File: src/rtl/sseg_capture.sv
// sseg_capture: recovers the four digits shown on a multiplexed, active-low
// seven-segment display by watching its cathode/anode drive lines.
//
// Each anode/cathode sample is synchronized, qualified for STABLE_CYCLES
// consecutive identical cycles, decoded and staged per digit. Once all four
// digits have been captured the staged frame is committed to the outputs.
//
// Optional feature: define SSEG_CAPTURE_HEX_EN to also decode A..F glyphs.
//
// Ports:
//   CLK      system clock
//   RST      asynchronous active-high reset
//   SSEG_CA  cathodes, active-low, [6:0]=a..g, [7]=dp
//   SSEG_AN  anodes, active-low, [0]=rightmost digit
//   numbers  committed digits, [3:0]=digit0 .. [15:12]=digit3
//   dp       committed decimal points, 1=lit
//   err      committed undecodable-digit flags
//   valid    one-cycle pulse per frame commit
//   stale    no capture for TIMEOUT_CYCLES cycles
module sseg_capture #(
  parameter int unsigned STABLE_CYCLES  = 16,
  parameter int unsigned TIMEOUT_CYCLES = 1048576
) (
  input  logic        CLK,
  input  logic        RST,
  input  logic [7:0]  SSEG_CA,
  input  logic [3:0]  SSEG_AN,
  output logic [15:0] numbers,
  output logic [3:0]  dp,
  output logic [3:0]  err,
  output logic        valid,
  output logic        stale
);

  localparam int unsigned CNT_W = 8;
  localparam int unsigned TO_W  = $clog2(TIMEOUT_CYCLES + 1);

  typedef enum logic [1:0] {IDLE = 2'd0, QUAL = 2'd1, HOLD = 2'd2} state_t;

  // Segment pattern (dp ignored) to {undecodable, nibble}
  function automatic logic [4:0] decode(input logic [6:0] seg);
    logic [4:0] r;
    r = 5'h10;
    case (seg)
      7'h40: r = 5'h00;
      7'h79: r = 5'h01;
      7'h24: r = 5'h02;
      7'h30: r = 5'h03;
      7'h19: r = 5'h04;
      7'h12: r = 5'h05;
      7'h02: r = 5'h06;
      7'h78: r = 5'h07;
      7'h00: r = 5'h08;
      7'h10: r = 5'h09;
`ifdef SSEG_CAPTURE_HEX_EN
      7'h08: r = 5'h0A;
      7'h03: r = 5'h0B;
      7'h46: r = 5'h0C;
      7'h21: r = 5'h0D;
      7'h06: r = 5'h0E;
      7'h0E: r = 5'h0F;
`endif
      default: r = 5'h10;
    endcase
    return r;
  endfunction

  logic [7:0]       ca_s1, ca_s2, ca_last;
  logic [3:0]       an_s1, an_s2, an_last;
  state_t           state;
  logic [CNT_W-1:0] stable_cnt;
  logic [3:0]       mask;
  logic [15:0]      stage_num;
  logic [3:0]       stage_dp;
  logic [3:0]       stage_err;
  logic [TO_W-1:0]  idle_cnt;

  logic       legal_c;
  logic [1:0] idx_c;
  logic       changed_c;
  logic       capture_c;
  logic [4:0] dec_c;

  // Two-flop synchronizer plus previous-sample register for change detection
  always_ff @(posedge CLK or posedge RST) begin
    if (RST) begin
      ca_s1   <= '1;
      ca_s2   <= '1;
      ca_last <= '1;
      an_s1   <= '1;
      an_s2   <= '1;
      an_last <= '1;
    end else begin
      ca_s1   <= SSEG_CA;
      ca_s2   <= ca_s1;
      ca_last <= ca_s2;
      an_s1   <= SSEG_AN;
      an_s2   <= an_s1;
      an_last <= an_s2;
    end
  end

  // Exactly one anode low selects a digit; anything else is illegal
  always_comb begin
    legal_c = 1'b1;
    idx_c   = 2'd0;
    case (an_s2)
      4'b1110: idx_c = 2'd0;
      4'b1101: idx_c = 2'd1;
      4'b1011: idx_c = 2'd2;
      4'b0111: idx_c = 2'd3;
      default: legal_c = 1'b0;
    endcase
  end

  assign changed_c = ({an_s2, ca_s2} != {an_last, ca_last});
  assign capture_c = (state == QUAL) && legal_c && !changed_c &&
                     (stable_cnt == CNT_W'(STABLE_CYCLES - 1));
  assign dec_c     = decode(ca_s2[6:0]);

  // Qualification FSM; the sample that enters QUAL counts as the first one
  always_ff @(posedge CLK or posedge RST) begin
    if (RST) begin
      state      <= IDLE;
      stable_cnt <= '0;
    end else begin
      case (state)
        IDLE: begin
          if (legal_c) begin
            state      <= QUAL;
            stable_cnt <= CNT_W'(1);
          end
        end
        QUAL: begin
          if (!legal_c) begin
            state      <= IDLE;
            stable_cnt <= '0;
          end else if (changed_c) begin
            stable_cnt <= CNT_W'(1);
          end else if (capture_c) begin
            state      <= HOLD;
            stable_cnt <= '0;
          end else begin
            stable_cnt <= stable_cnt + CNT_W'(1);
          end
        end
        HOLD: begin
          if (changed_c) begin
            state      <= legal_c ? QUAL : IDLE;
            stable_cnt <= legal_c ? CNT_W'(1) : '0;
          end
        end
        default: begin
          state      <= IDLE;
          stable_cnt <= '0;
        end
      endcase
    end
  end

  // Staging, capture mask and frame commit (commit uses pre-capture staging)
  always_ff @(posedge CLK or posedge RST) begin
    if (RST) begin
      stage_num <= '0;
      stage_dp  <= '0;
      stage_err <= '0;
      mask      <= '0;
      numbers   <= '0;
      dp        <= '0;
      err       <= '0;
      valid     <= 1'b0;
    end else begin
      valid <= (mask == 4'hF);
      if (mask == 4'hF) begin
        numbers <= stage_num;
        dp      <= stage_dp;
        err     <= stage_err;
      end
      if (capture_c) begin
        stage_num[{idx_c, 2'b00} +: 4] <= dec_c[3:0];
        stage_dp[idx_c]                <= ~ca_s2[7];
        stage_err[idx_c]               <= dec_c[4];
      end
      mask <= ((mask == 4'hF) ? 4'h0 : mask) |
              (capture_c ? (4'b0001 << idx_c) : 4'h0);
    end
  end

  // Saturating cycles-since-capture counter driving stale
  always_ff @(posedge CLK or posedge RST) begin
    if (RST) begin
      idle_cnt <= '0;
      stale    <= 1'b0;
    end else if (capture_c) begin
      idle_cnt <= '0;
      stale    <= 1'b0;
    end else if (idle_cnt != TO_W'(TIMEOUT_CYCLES)) begin
      idle_cnt <= idle_cnt + TO_W'(1);
      stale    <= (idle_cnt == TO_W'(TIMEOUT_CYCLES - 1));
    end
  end

endmodule

File: config.mk
export PLATFORM = asap7
export DESIGN_NAME = sseg_capture
export DESIGN_NICKNAME = d
export VERILOG_FILES = /design/src/rtl/sseg_capture.sv
export SDC_FILE = /design/constraint.sdc
export NUM_CORES = 1
export LEC_CHECK = 0
export ABC_AREA = 1
export BUFFER_PORTS_ARGS = -buffer_cell BUFx2_ASAP7_75t_R
export CORE_MARGIN = 1
export CORE_UTILIZATION = 35
export CORNER = TC
export DETAILED_ROUTE_END_ITERATION = 6
export PLACE_DENSITY = 0.54
export SKIP_LAST_GASP = 1
export SLEW_MARGIN = 10
export SYNTH_ARGS = -nofsm -noshare
export SYNTH_HDL_FRONTEND = slang
export SYNTH_SLANG_ARGS = --single-unit
File: constraint.sdc
# times in ps, capacitances in fF
create_clock -name CLK -period 698 [get_ports CLK]
set_input_delay 34.9 -clock CLK [delete_from_list [all_inputs] [get_ports CLK]]
set_output_delay 34.9 -clock CLK [all_outputs]
set_load 10 [all_outputs]
* After elaboration in Yosys (flattened, before gate mapping)
Index checks and enable logic that the tools add are counted.
** Word-level totals
- Input bits :: 14
- Flip-flop bits (word level) :: 121
- Output and inout bits :: 26
- Word-level logic and storage cells :: 91
** Cells by class
- $lt $le $gt $ge :: 2
- Multiplexer cells :: 28
- Equality and inequality tests :: 24
- Bitwise operators :: 2
- Add/sub/neg operators :: 3
- Shift-type cells :: 3
- Reduce and logical (&&, ||, !) cells :: 11
** Operator list (number)
- $pmux W5 S10 :: 1
- $mux W21 :: 2
- $mux W8 :: 5
- $pmux W8 S3 :: 1
- $add A21 B1 Y21 const B :: 1
- $eq A21 B20 Y1 const B :: 1
- $eq A7 B5 Y1 const B :: 3
- $eq A7 B7 Y1 const B :: 3
- $ne A21 B21 Y1 const B :: 1
- $bwmux W16 :: 1
- $eq A4 B4 Y1 const B :: 4
- $shift A4 B6 Y16 const A :: 1
- $shiftx A4 B6 Y16 :: 1
- $eq A7 B6 Y1 const B :: 2
- $ne A12 B12 Y1 :: 1
- $pmux W2 S3 :: 2
- $mux W2 :: 5
- $add A8 B1 Y8 const B :: 1
- $bwmux W4 :: 2
- $eq A8 B4 Y1 const B :: 1
- $mux W4 :: 2
- $eq A7 B2 Y1 const B :: 1
- $logic_not A7 Y1 :: 1
- $mux W1 :: 6
- other kinds (19) :: 24

* Logic depth before layout (Yosys ltp)
Gate-level depths: netlist of run 1.
- Depth in word-level cells :: 10
- Gate-level depth with buffers :: 11
- Gate-level depth less buffers :: 9

* Worst setup path before layout of run 1
OpenSTA, ideal clock, no wires.
- Path kind :: reg2reg
- From :: reg an_s2[1]
- To :: reg stage_num[1]
- Stages on the path, launching flop included :: 11
- Slack :: 357.1 ps
- Arrival time :: 318.5 ps
- Data required time :: 675.6 ps
- Library setup time :: 22.4 ps
- Clock period less this slack :: 340.9 ps
- Buffers on the path :: 2
- Cells stage by stage :: DFFASRHQNx1 NOR2x1 AND2x2 BUFx12f NOR2x2 AOI21x1 INVx3 NOR3x2 BUFx12f NAND3x1 NAND2x2
** On the way
- Cells in the longest elaborated chain, start to end :: 6
- Elaborated cells between the ends (all ways) :: 16
- Classes of those cells :: add/sub (1); eq/ne (5); shift (2); mux (3); reduce/logical (5)
** RTL lines
- from (decl) :: RTL line 69 : logic [3:0] an_s1, an_s2, an_last;
- from (signal assigned) :: RTL line 98 : an_s2 <= an_s1;
- branches (longest 6 deep; another with $neg A4 Y6)
- to (signal, indexed assignment) :: RTL line 180 : stage_num[{idx_c, 2'b00} +: 4] <= dec_c[3:0];
- to (decl) :: RTL line 73 : logic [15:0] stage_num;
Several ways; the timed one is not identified.
A chain may end at the register's enable or synchronous reset.

* Worst setup path in the final report of run 1
Same ends and word-level chain as after synthesis.

==> run summary, run 1 <==
STATUS
-----------------------------------------------------------------------------------------------------
Run status                                                                               finished clean

HOLD PATH
-----------------------------------------------------------------------------------------------------
Classification of the worst-slack hold path                                              input port to register

DETAILED ROUTING
-----------------------------------------------------------------------------------------------------
Number of search-and-repair iterations in the first detailed-routing pass                           2
Via Count                                                                                        5246
Routed WL                                                                                     1400 um
Detailed router's first-iteration violation count                                                 106
DR vias/cell                                                                                     5.76
Routed wire length per instance                                                               1.54 um
Remaining antenna violation count after routing                                                     0
Post-detailed-route DRC marker count                                                                0

TIMING
-----------------------------------------------------------------------------------------------------
Transition at the pin with the smallest max-transition slack                                   251 ps
Period utilisation layout                                                                       59.8%
Hold violation count in the final report                                                            0
Pins over their slew limit                                                                          0
Total of endpoints with negative setup slack in the final report                                    0
Rel. slew slack                                                                                 21.7%
Total negative setup slack                                                                       0 ps
Min Clock Period, post-route                                                                   418 ps
Tightest hold margin                                                                          5.24 ps
Unrepaired setup endpoints after global routing                                                    no
Skew final                                                                                    5.54 ps
Fmax                                                                                         2.39 GHz

PLACEMENT
-----------------------------------------------------------------------------------------------------
Half-perimeter wire length after detailed placement                                            966 um
Final weighted congestion in routability-driven placement                                       0.554
Number of port buffers                                                                             39

POWER AND IR DROP
-----------------------------------------------------------------------------------------------------
Share of total power in sequential cells                                                        34.0%
Switching power                                                                            0.000113 W
Power per Cell Area                                                                      3820 mW/mm^2
Share of total power in the clock network                                                       55.9%
Combinational fraction of design power                                                          10.1%
Sum of internal, switching and leakage power                                               0.000408 W
IR Drop Worst-Case VDD                                                                      0.00170 V
Leakage power                                                                                 73.2 nW
Internal Pwr Total                                                                         0.000295 W
Proportion of total power due to net switching                                                  27.8%

CRITICAL PATH
-----------------------------------------------------------------------------------------------------
Slowest stage delay, CP                                                                         92 ps
Max FO, Critical Path                                                                              28
Kind of cell with the highest combined delay on the critical path                        simple AND/OR/NAND/NOR gates
Reg2Reg Depth                                                                                       8
Arrival time at the worst endpoint                                                             478 ps
Category of the critical setup timing path                                               register to register
Launch point of the worst path                                                           an_s2[1]$_DFF_PP1_
Register-to-register path setup slack                                                          280 ps
Launching element type of the critical path                                                  register
Library cell contributing the largest single delay on the critical path                  NOR3x2_ASAP7_75t_R
Total buffers and inverters traversed by the critical path                                          1
Capture point of the worst reg-to-reg path                                               stage_num[1]$_DFFE_PP0P_
Crit path capture type                                                                       register
Series of cell instances along the critical path                                         NOR2x1, AND2x2, NOR2x2, AOI21x1, INVx3, NOR3x2, NAND3x1, NAND2x2
Termination of the worst setup path                                                      stage_num[1]$_DFFE_PP0P_
Data required time at the worst endpoint                                                       758 ps
Worst reg2reg startpoint                                                                 an_s2[1]$_DFF_PP1_
Instance count on the critical path                                                                 8

YOSYS
-----------------------------------------------------------------------------------------------------
Post-synthesis share of cell area spent on full adders, half adders and majority gates             0%
Total of flip-flops plus latches after synthesis                                                  121
Sequential fraction of the synthesis area                                                       51.6%
Post-synthesis share of cell area spent on xor and xnor gates                                   4.34%
Dominant combinational cell family by area after synthesis                               simple AND/OR/NAND/NOR gates
Area share of the leading cell type in the synthesized netlist                                  51.6%
Average cell area after synthesis                                                         0.153 sq um
Warnings from Yosys                                                                                 1
Share of the synthesized area in compound gates (AO/OA/AOI/OAI)                                 9.60%
Synth top area cells                                                                     DFFASRHQNx1_ASAP7_75t_R (52%), NOR2x1_ASAP7_75t_R (6.7%), NAND3x1_ASAP7_75t_R (5.8%), NAND2x1_ASAP7_75t_R (5.5%), INVx1_ASAP7_75t_R (5.3%)
Post-Syn Area                                                                              89.0 sq um
Simple-gate area share of the yosys netlist                                                     26.5%
Share of synthesized flip-flops with an asynchronous set or reset                                100%
Synth unique cells                                                                                 30
Gate count of the mapped netlist                                                                  580
Library cell with the largest summed area after synthesis                                DFFASRHQNx1_ASAP7_75t_R
Synth Flop Type                                                                          DFFASRHQNx1_ASAP7_75t_R

FLOORPLAN
-----------------------------------------------------------------------------------------------------
Core footprint                                                                              249 sq um
I/O pin total                                                                                      40
Die Wd                                                                                        17.9 um
Area of the die                                                                             322 sq um
Initial Utilization                                                                             35.8%
Total number of placement rows                                                                     58
Height of the die                                                                             17.9 um

CLOCK TREE
-----------------------------------------------------------------------------------------------------
Maximum level of the CTS H-tree                                                                     4
Bufs on Longest Clock Path                                                                          2
TritonCTS Buffers                                                                                  17
Clock sink count                                                                                  121
Post-CTS setup buffers                                                                              0
Root Buffer Master                                                                       BUFx4_ASAP7_75t_R
Clock latency at the later pin of the worst-skew pair                                           83 ps
Clock tree from TritonCTS                                                                        done
Clk pin slew, worst setup/hold paths                                                            14 ps

FINAL LAYOUT
-----------------------------------------------------------------------------------------------------
Layout area overhead                                                                            20.3%
Fraction of final layout cells with drive strength greater than 1                               21.8%
Fraction of the core area covered by cells at the end of the flow                               43.0%
Final layout net count                                                                            798
Antenna Cells                                                                                       0
Fill cell total of the finished layout                                                           1222

GLOBAL ROUTING
-----------------------------------------------------------------------------------------------------
Global-route wire length before repair                                                        2380 um
GR Util All Layers                                                                              5.62%
Grt total ovfl                                                                                      0
Vias in the first global route                                                                   5120
Maximum number of pins on one net before global-route repair                                       70

RUN
-----------------------------------------------------------------------------------------------------
Max-cap violation count                                                                             0

power groups by stage:
stage          clock (W)  combinational (W)  sequential, W
4_1_cts         0.000232          0.0000406       0.000139
3_5_place_dp           0          0.0000371       0.000142
6_report        0.000228          0.0000412       0.000139
5_1_grt         0.000238          0.0000438       0.000139
3_3_place_gp           0          0.0000368       0.000142
2_1_floorplan          0          0.0000339       0.000141
flip-flops by register name, summed over array words and instances, names as in the netlist, 8 cells and up:
name,cells
idle_cnt,21
numbers,16
stage_num,16
ca_last,8
ca_s1,8
ca_s2,8
stable_cnt,8
repair_timing:
action | in CTS | in global routing
hold buffers | 38 | 5
hold endpoints to repair | 28 | 5
resized for setup | 0 | 0
how the worst min path moves through the flow:
stage          cells after the start  slack [ps]                  to  startpoint
2_1_floorplan                      0          25  an_s1[0]$_DFF_PP1_  SSEG_AN[0]
3_3_place_gp                       1          40  an_s1[2]$_DFF_PP1_  SSEG_AN[2]
3_5_place_dp                       1          40  ca_s1[6]$_DFF_PP1_  SSEG_CA[6]
4_1_cts                            4           2  an_s1[2]$_DFF_PP1_  SSEG_AN[2]
5_1_grt                            4         0.2  ca_s1[7]$_DFF_PP1_  SSEG_CA[7]
6_report                           4           5  an_s1[2]$_DFF_PP1_  SSEG_AN[2]
synth_stat cells, types with 11 or more instances:
| master | n |
|---|---|
| DFFASRHQNx1_ASAP7_75t_R | 121 |
| AO21x1_ASAP7_75t_R | 26 |
| NOR2x1_ASAP7_75t_R | 68 |
| NAND3x1_ASAP7_75t_R | 32 |
| NAND2x1_ASAP7_75t_R | 56 |
| BUFx2_ASAP7_75t_R | 13 |
| INVx1_ASAP7_75t_R | 108 |
| AND2x2_ASAP7_75t_R | 11 |
| XNOR2x2_ASAP7_75t_R | 17 |
| NAND2x2_ASAP7_75t_R | 16 |
| AND3x1_ASAP7_75t_R | 21 |
| OAI21x1_ASAP7_75t_R | 29 |
cell families after synthesis:
group	count (synthesis)
and+or+nand+nor	226
buffers and inverters	131
DFF	121
AOI/OAI and AO/OA	77
xor gates and xnor gates	24
other	1
per-stage QoR:
stage                     setup slack [ps]  cells  area [sq um]
after floorplan                        142    700          94.2
after global placement                 280    838          98.6
after detailed placement               277    838          98.6
after CTS                              280    906           107
after global routing                   260    911           107
final                                  280    911           107
placed cells by master, fill, tap and decap left out, drive strengths merged, types with 6 or more instances in the layout:
cell type and count:
INV 116, OAI22 10, AOI21 8, XOR2 6, NAND2 72, TIEHI 121, OAI21 29, DFFASRHQN 121
AND4 7, XNOR2 18, AND3 21, NAND3 32, NOR2 69, BUF 110, AO21 26, OR4 7
AND2 11
layout make-up:
cell class / instances / area (sq um) / share of cell area (%)
tie cells: 121 / 5.29 / 4.95
well taps: 116 / 3.38 / 3.16
clock buffers: 26 / 4.96 / 4.63
multi-input cells: 327 / 36.0 / 33.6
inverters: 112 / 5.04 / 4.71
flip-flops and latches: 121 / 45.9 / 42.9
repair buffers: 84 / 6.15 / 5.75
clock inverters: 4 / 0.321 / 0.300
worst register-to-register path, delay by kind of cell, from the launching register on:
family	cells	stage delay [ps]
and+or+nand+nor	6	251
buffers and inverters	1	25
AOI/OAI and AO/OA	1	42
DFF	1	79
per-layer routing:
layer / wire length, um / track usage [%] / vias to the layer above
M2: 588 / 13.1 / 2984
M7: 0 / 0 / -
M3: 711 / 11.3 / 158
M6: 0 / 0 / 0
M4: 80 / 1.95 / 26
M5: 20 / 1.27 / 0
M1: - / - / 2078
No activity file was read; power rests on OpenSTA's default activity.
==> run 2, diff against run 1 <==
clock period = 430 ps   (was 698 ps; I/O delays follow)
==> run 2 against run 1 <==
Combinational power increased by 67%. Maximum frequency increased by 12%. Wire length increased by 1.9%. Critical path depth increased by 1. Non-clock buffer count increased by 15. Worst hold slack got worse by 1.8 ps. Design area increased by 1.1%. Critical path type unchanged. Highest routed layer unchanged.
==> run summary, run 2 (synthesized netlist as in run 1, its figures left out) <==
DETAILED ROUTING
----------------------------------------------------------------------------------------
Detailed router's first-iteration violation count                                     87   -18%
Routed wire length per instance                                                  1.54 um   about the same
Post-detailed-route DRC marker count                                                   0   unchanged
Remaining antenna violation count after routing                                        0   unchanged
DR vias/cell                                                                        5.75   -0.22%
Number of search-and-repair iterations in the first detailed-routing pass              3   +1
Routed WL                                                                        1430 um   +1.9%
Via Count                                                                           5332   +1.6%

HOLD PATH
----------------------------------------------------------------------------------------
Classification of the worst-slack hold path                                 input port to async pin

GLOBAL ROUTING
----------------------------------------------------------------------------------------
Grt total ovfl                                                                         0   unchanged
GR Util All Layers                                                                 5.70%   +0.084 points
Most used routing layer in global routing                                             M2
GR M3 Demand/Resource                                                              11.7%   +0.49 points
Maximum number of pins on one net before global-route repair                          71   +1.4%
Global-route wire length before repair                                           2410 um   +0.97%
M4 track demand over resource in global routing                                    1.84%   -0.11 points
M2 Usage GRT                                                                       12.6%   -0.45 points
Vias in the first global route                                                      5189   +1.3%

CLOCK TREE
----------------------------------------------------------------------------------------
TritonCTS Buffers                                                                     17   unchanged
Clock sink count                                                                     121   unchanged
Bufs on Longest Clock Path                                                             2   unchanged
Maximum level of the CTS H-tree                                                        4   unchanged
Clock tree from TritonCTS                                                           done
Clk pin slew, worst setup/hold paths                                               15 ps   about the same
Clock latency at the later pin of the worst-skew pair                              84 ps   about the same
Post-CTS setup buffers                                                                 0   unchanged
Root Buffer Master                                                          BUFx4_ASAP7_75t_R

POWER AND IR DROP
----------------------------------------------------------------------------------------
Switching power                                                               0.000194 W   +71%
IR Drop Worst-Case VDD                                                         0.00224 V   +32%
Share of total power in the clock network                                          54.3%   -1.6 points
Share of total power in sequential cells                                           35.0%   +1.0 points
Proportion of total power due to net switching                                     30.2%   +2.4 points
Leakage power                                                                    75.4 nW   +3.1%
Power per Cell Area                                                         5930 mW/mm^2   +55%
Combinational fraction of design power                                             10.7%   +0.6 points
Internal Pwr Total                                                            0.000448 W   +52%

FLOORPLAN
----------------------------------------------------------------------------------------
Core footprint                                                                 249 sq um   unchanged
Height of the die                                                                17.9 um   unchanged
Initial Utilization                                                                35.8%   unchanged
Total number of placement rows                                                        58   unchanged
I/O pin total                                                                         40   unchanged
Area of the die                                                                322 sq um   unchanged
Die Wd                                                                           17.9 um   unchanged

CRITICAL PATH
----------------------------------------------------------------------------------------
Crit path capture type                                                          register
Data required time at the worst endpoint                                          493 ps   -265 ps
Launching element type of the critical path                                     register
Max FO, Critical Path                                                                 15   -46%
Category of the critical setup timing path                                  register to register
Reg2Reg Depth                                                                          9   +1
Arrival time at the worst endpoint                                                438 ps   -40 ps

FINAL LAYOUT
----------------------------------------------------------------------------------------
Largest reg by FF count                                                         idle_cnt
Fraction of final layout cells with drive strength greater than 1                  23.4%   +1.6 points
Final layout net count                                                               813   +1.9%
Commonest cells after routing, fill and taps aside                          DFFASRHQNx1_ASAP7_75t_R (121), TIEHIx1_ASAP7_75t_R (121), INVx1_ASAP7_75t_R (107), BUFx2_ASAP7_75t_R (92), NOR2x1_ASAP7_75t_R (68)
Antenna Cells                                                                          0   unchanged
Fill cell total of the finished layout                                              1313   +7.4%
Fraction of the core area covered by cells at the end of the flow                  43.5%   +0.49 points
Number of flip-flops under the largest register name                                  21   unchanged
Biggest regs                                                                idle_cnt (21), numbers (16), stage_num (16)
Post-route standard cell area excluding fillers                                108 sq um   +1.1%
Layout area overhead                                                               21.7%

TIMING
----------------------------------------------------------------------------------------
Transition at the pin with the smallest max-transition slack                      211 ps   -39.1 ps
Min Clock Period, post-route                                                      375 ps   -43.1 ps
Rel. slew slack                                                                    33.9%   +12 points
Hold violation count in the final report                                               0   unchanged
Unrepaired setup endpoints after global routing                                       no
Fmax                                                                            2.67 GHz   +12%
Total negative setup slack                                                          0 ps   unchanged
Total of endpoints with negative setup slack in the final report                       0   unchanged
Skew final                                                                       6.17 ps   +0.626 ps
Pins over their slew limit                                                             0   unchanged
Period utilisation layout                                                          87.1%   +27 points

PLACEMENT
----------------------------------------------------------------------------------------
Post-detailed-placement cell area                                             99.6 sq um   +1.1%
Number of port buffers                                                                39   unchanged
Final weighted congestion in routability-driven placement                          0.536   -3.2%
Half-perimeter wire length after detailed placement                              1010 um   +4.3%

STATUS
----------------------------------------------------------------------------------------
Run status                                                                  finished clean

RUN
----------------------------------------------------------------------------------------
Max-cap violation count                                                                0   unchanged

## run 2: changes by cell type in the layout (fill, tap and decap cells not counted), moves of 2 or more
cell                change
BUFx8_ASAP7_75t_R       -3
BUFx6f_ASAP7_75t_R      +4
INVx3_ASAP7_75t_R       +2
BUFx3_ASAP7_75t_R       +3
BUFx2_ASAP7_75t_R       +9
## run 2: layer usage
metal / wire (um) / up-vias
M7: 0 / -
M6: 0 / 0
M5: 30 / 0
M4: 75 / 32
M3: 730 / 137
M2: 590 / 3053
M1: - / 2110
## run 2: per-stage QoR
stage          setup WS [ps]  hold slack, ps  cells  power [W]
2_1_floorplan           89.1            11.1    700   0.000283
3_5_place_dp            54.4            27.0    846   0.000291
4_1_cts                 53.5            2.97    928   0.000649
3_3_place_gp            60.6            26.9    846   0.000291
5_1_grt                 38.6           0.919    928   0.000666
6_report                55.4            3.46    928   0.000642
## run 2: power groups by stage
stage / logic [W] / registers (W) / clock network [W]
after global placement: 0.0000614 / 0.000229 / 0
after floorplan: 0.0000551 / 0.000228 / 0
after CTS: 0.0000691 / 0.000225 / 0.000355
after detailed placement: 0.0000616 / 0.000229 / 0
final: 0.0000688 / 0.000225 / 0.000348
after global routing: 0.0000736 / 0.000225 / 0.000367
## run 2: cell type report
type	instances	area (sq um)	share of cell area, %
Clock buffer	23	4.17	3.85
Clock inverter	9	0.773	0.714
Inverter	112	5.04	4.66
Multi-Input combinational cell	327	36.0	33.2
Sequential cell	121	45.9	42.4
Tap cell	116	3.38	3.13
Tie cell	121	5.29	4.89
Timing Repair Buffer	99	7.71	7.13
## run 2: worst paths after layout
| check | startpoint | end | slack, ps |
|---|---|---|---|
| min in group CLK | SSEG_CA[6] | ca_s1[6]$_DFF_PP1_ | 6 |
| setup reg to reg | an_s2[1]$_DFF_PP1_ | stage_num[5]$_DFFE_PP0P_ | 55 |
| hold / removal | RST | stale$_DFFE_PP0P_ | 3 |
| setup / recovery | an_s2[1]$_DFF_PP1_ | stage_num[5]$_DFFE_PP0P_ | 55 |
| max in group asynchronous | RST | valid$_DFF_PP0_ | 291 |
| hold reg to reg | ca_s1[5]$_DFF_PP1_ | ca_s2[5]$_DFF_PP1_ | 42 |
## run 2: critical path, cell delays in order, from the launching register on
cell and delay [ps]:
DFFASRHQNx1_ASAP7_75t_R 79, NOR2x1_ASAP7_75t_R 25, AND2x2_ASAP7_75t_R 45, NOR2x2_ASAP7_75t_R 25, AOI21x1_ASAP7_75t_R 42, INVx3_ASAP7_75t_R 24
NOR3x2_ASAP7_75t_R 35, BUFx6f_ASAP7_75t_R 40, NAND3x1_ASAP7_75t_R 20, NAND2x2_ASAP7_75t_R 14
## run 2: repair_timing
action                    4_1_cts  5_1_grt
gates resized for setup         0        0
hold buffers                   50        0
hold endpoints to repair       45        0
==> run 3, diff against run 2 <==
ABC_AREA = default   (was 1)
==> run 3 against run 2 <==
Synthesized cell count is 17% lower. Area after synthesis is 11% lower. Die area is 10% lower. Design area is 9.2% lower. Sequential power hardly changed. Critical path depth is 3 lower. Wire length is 10% lower. First-iteration DRC count is 1.1% lower. Worst setup slack worse by 10 ps. Non-clock buffer count is 6 lower. Largest power group unchanged.
==> run summary, run 3 <==
TIMING
----------------------------------------------------------------------------------------
Min Clock Period, post-route                                                      385 ps   +10.3 ps
Fmax                                                                            2.60 GHz   -2.7%
Total negative setup slack                                                          0 ps   unchanged
Pins over their slew limit                                                             0   unchanged
Transition at the pin with the smallest max-transition slack                      241 ps   +29.6 ps
Hold violation count in the final report                                               0   unchanged
Period utilisation layout                                                          89.5%   +2.4 points
Skew final                                                                       5.60 ps   -0.564 ps
Unrepaired setup endpoints after global routing                                       no
Rel. slew slack                                                                    24.6%   -9.3 points
Total of endpoints with negative setup slack in the final report                       0   unchanged

DETAILED ROUTING
----------------------------------------------------------------------------------------
Remaining antenna violation count after routing                                        0   unchanged
Via Count                                                                           4876   -8.6%
DR vias/cell                                                                        5.94   +3.4%
Post-detailed-route DRC marker count                                                   0   unchanged
Number of search-and-repair iterations in the first detailed-routing pass              3   unchanged
Routed WL                                                                        1280 um   -10%
Routed wire length per instance                                                  1.56 um   +1.6%
Detailed router's first-iteration violation count                                     86   -1.1%

CLOCK TREE
----------------------------------------------------------------------------------------
Root Buffer Master                                                          BUFx4_ASAP7_75t_R
Maximum level of the CTS H-tree                                                        4   unchanged
Bufs on Longest Clock Path                                                             2   unchanged
Clock sink count                                                                     121   unchanged
Post-CTS setup buffers                                                                 0   unchanged
Number of gates resized after cts                                                      0   unchanged
Post-CTS Hold Buffers                                                                 50   unchanged
TritonCTS Buffers                                                                     17   unchanged
Clock tree from TritonCTS                                                           done
Clk pin slew, worst setup/hold paths                                               14 ps   about the same
Clock latency at the later pin of the worst-skew pair                              83 ps   about the same

HOLD PATH
----------------------------------------------------------------------------------------
Classification of the worst-slack hold path                                 input port to register
Worst-case hold path end point                                              ca_s1[0]$_DFF_PP1_
Beginning of the worst hold path                                              SSEG_CA[0]
Number of cells traversed by the worst hold path                                       5

PLACEMENT
----------------------------------------------------------------------------------------
Number of port buffers                                                                39   unchanged
Half-perimeter wire length after detailed placement                               868 um   -14%
Final weighted congestion in routability-driven placement                          0.531   -0.97%

FLOORPLAN
----------------------------------------------------------------------------------------
Initial Utilization                                                                35.5%   -0.25 points
Die Wd                                                                           17.0 um   -5.2%
I/O pin total                                                                         40   unchanged
Core footprint                                                                 222 sq um   -11%
Area of the die                                                                290 sq um   -10%
Total number of placement rows                                                        55   -5.2%
Height of the die                                                                17.0 um   -5.2%

STATUS
----------------------------------------------------------------------------------------
Run status                                                                  finished clean

FINAL LAYOUT
----------------------------------------------------------------------------------------
Biggest regs                                                                idle_cnt (21), numbers (16), stage_num (16)
Final layout net count                                                               714   -12%
Fraction of final layout cells with drive strength greater than 1                  33.8%   +10 points
Number of flip-flops under the largest register name                                  21   unchanged
Layout area overhead                                                               24.5%
Fill cell total of the finished layout                                              1125   -14%
Commonest cells after routing, fill and taps aside                          DFFASRHQNx1_ASAP7_75t_R (121), TIEHIx1_ASAP7_75t_R (121), BUFx2_ASAP7_75t_R (91), INVx1_ASAP7_75t_R (66), OA21x2_ASAP7_75t_R (42)
Antenna Cells                                                                          0   unchanged
Largest reg by FF count                                                         idle_cnt

YOSYS
----------------------------------------------------------------------------------------
Synth Flop Type                                                             DFFASRHQNx1_ASAP7_75t_R
Synth unique cells                                                                    28   -6.7%
Library cell with the largest summed area after synthesis                   DFFASRHQNx1_ASAP7_75t_R
Leading cell types by count after synthesis                                 DFFASRHQNx1_ASAP7_75t_R (121), INVx1_ASAP7_75t_R (67), OA21x2_ASAP7_75t_R (42)
Average cell area after synthesis                                            0.163 sq um   +6.3%
Share of synthesized flip-flops with an asynchronous set or reset                   100%   unchanged
Synth top area cells                                                        DFFASRHQNx1_ASAP7_75t_R (58%), OA21x2_ASAP7_75t_R (5.4%), NAND2x1_ASAP7_75t_R (4.5%), INVx1_ASAP7_75t_R (3.7%), XNOR2x2_ASAP7_75t_R (3.7%)
Total of flip-flops plus latches after synthesis                                     121   unchanged
Post-Syn Area                                                                 78.9 sq um   -11%
Area share of the leading cell type in the synthesized netlist                     58.1%   +6.6 points
Sequential fraction of the synthesis area                                          58.1%   +6.6 points
Gate count of the mapped netlist                                                     484   -17%
Most common cell in the netlist                                             DFFASRHQNx1_ASAP7_75t_R
Warnings from Yosys                                                                    1   unchanged

CRITICAL PATH
----------------------------------------------------------------------------------------
Kind of cell with the highest combined delay on the critical path           simple AND/OR/NAND/NOR gates
Slowest stage delay, CP                                                            75 ps   -4 ps
Series of cell instances along the critical path                            OR5x1, OR4x1, OR4x2, OR4x1, XOR2x2, AND2x4
Library cell contributing the largest single delay on the critical path     DFFASRHQNx1_ASAP7_75t_R
Category of the critical setup timing path                                  register to register
Crit path capture type                                                          register
Data required time at the worst endpoint                                          494 ps   about the same
Arrival time at the worst endpoint                                                449 ps   +11 ps
Max FO, Critical Path                                                                  6   -9
Total buffers and inverters traversed by the critical path                             0   -2
Capture point of the worst reg-to-reg path                                  idle_cnt[18]$_DFFE_PP0P_
Launching element type of the critical path                                     register
Worst reg2reg startpoint                                                    idle_cnt[1]$_DFFE_PP0P_
Reg2Reg Depth                                                                          6   -3
Register-to-register path setup slack                                              45 ps   -10 ps
Most frequent CP cell                                                       OR4x1_ASAP7_75t_R

GLOBAL ROUTING
----------------------------------------------------------------------------------------
Global-route wire length before repair                                           2150 um   -11%
GR Util All Layers                                                                 5.76%   +0.053 points
Vias in the first global route                                                      4651   -10%
Grt total ovfl                                                                         0   unchanged
Maximum number of pins on one net before global-route repair                          86   +21%

POWER AND IR DROP
----------------------------------------------------------------------------------------
Leakage power                                                                    73.2 nW   -2.9%
Sum of internal, switching and leakage power                                  0.000626 W   -2.5%
IR Drop Worst-Case VDD                                                         0.00201 V   -10%
Power per Cell Area                                                         6370 mW/mm^2   +7.4%

RUN
----------------------------------------------------------------------------------------
Max-cap violation count                                                                0   unchanged

run 3: cell types whose count changed in the layout (fill, tap and decap cells not counted), sizes merged, moves of 7 or more:
cell,change
INV,-47
OR2,+20
OR3,+7
AND4,+14
NAND3,-29
OA21,+40
AND2,+7
OA211,+7
NAND2,-31
OAI21,-12
NOR2,-58
AO21,-16
OAI22,-10
run 3: worst register-to-register path, stage by stage, from the launching register on:
cell                     delay (ps)
DFFASRHQNx1_ASAP7_75t_R          75
OR5x1_ASAP7_75t_R                65
OR4x1_ASAP7_75t_R                60
OR4x2_ASAP7_75t_R                63
OR4x1_ASAP7_75t_R                47
XOR2x2_ASAP7_75t_R               37
AND2x4_ASAP7_75t_R               18
run 3: report_power, final:
group          switching (W)  leakage (nW)  internal [W]  total [W]
combinational      0.0000264          47.3     0.0000199  0.0000463
sequential        0.00000707          18.7      0.000217   0.000224
clock               0.000132          7.24      0.000223   0.000356
run 3: how the worst max path moves through the flow:
stage / startpoint / end / slack [ps] / cells after the start
after global routing: idle_cnt[1]$_DFFE_PP0P_ / idle_cnt[18]$_DFFE_PP0P_ / 37 / 6
final: idle_cnt[1]$_DFFE_PP0P_ / idle_cnt[18]$_DFFE_PP0P_ / 45 / 6
after detailed placement: idle_cnt[1]$_DFFE_PP0P_ / idle_cnt[18]$_DFFE_PP0P_ / 50 / 6
after floorplan: idle_cnt[0]$_DFFE_PP0P_ / idle_cnt[18]$_DFFE_PP0P_ / 62 / 6
after global placement: idle_cnt[1]$_DFFE_PP0P_ / idle_cnt[18]$_DFFE_PP0P_ / 53 / 6
after CTS: idle_cnt[1]$_DFFE_PP0P_ / idle_cnt[18]$_DFFE_PP0P_ / 45 / 6
run 3: cell type report:
cell class	instances	area (sq um)	share of cell area (%)
clock buffers	25	4.65	4.73
tie cells	121	5.29	5.39
inverters	69	3.09	3.15
multi-input cells	277	28.8	29.3
clock inverters	5	0.394	0.401
well taps	110	3.21	3.26
repair buffers	93	6.95	7.08
flip-flops and latches	121	45.9	46.7
run 3: logic make-up (layout without fill, tap and decap cells):
logic type,Yosys count,count (layout),synth area share [%]
simple gates,166,166,19.6
flops,121,121,58.1
compound gates,87,87,12.0
buf+inv,85,192,5.34
xor+xnor,24,24,4.88
other cells,1,121,0.0554
run 3: layer usage:
| metal | vias up | wire (um) | GRT usage [%] |
|---|---|---|---|
| M1 | 1898 | - | - |
| M2 | 2804 | 518 | 12.6 |
| M3 | 141 | 655 | 11.6 |
| M4 | 33 | 75 | 2.12 |
| M5 | 0 | 33 | 2.01 |
| M6 | 0 | 0 | 0 |
| M7 | - | 0 | 0 |
run 3: per-stage QoR:
step	utilization [%]	worst slack [ps]	area [sq um]	instances	hold slack, ps
after floorplan	-	62.4	84.2	604	11.1
after global placement	40.3	53.2	89.6	741	26.9
after detailed placement	40.3	50.0	89.6	741	27.0
after CTS	44.2	45.3	98.3	821	3.52
after global routing	44.2	36.9	98.3	821	2.77
final	44.2	45.1	98.3	821	7.69
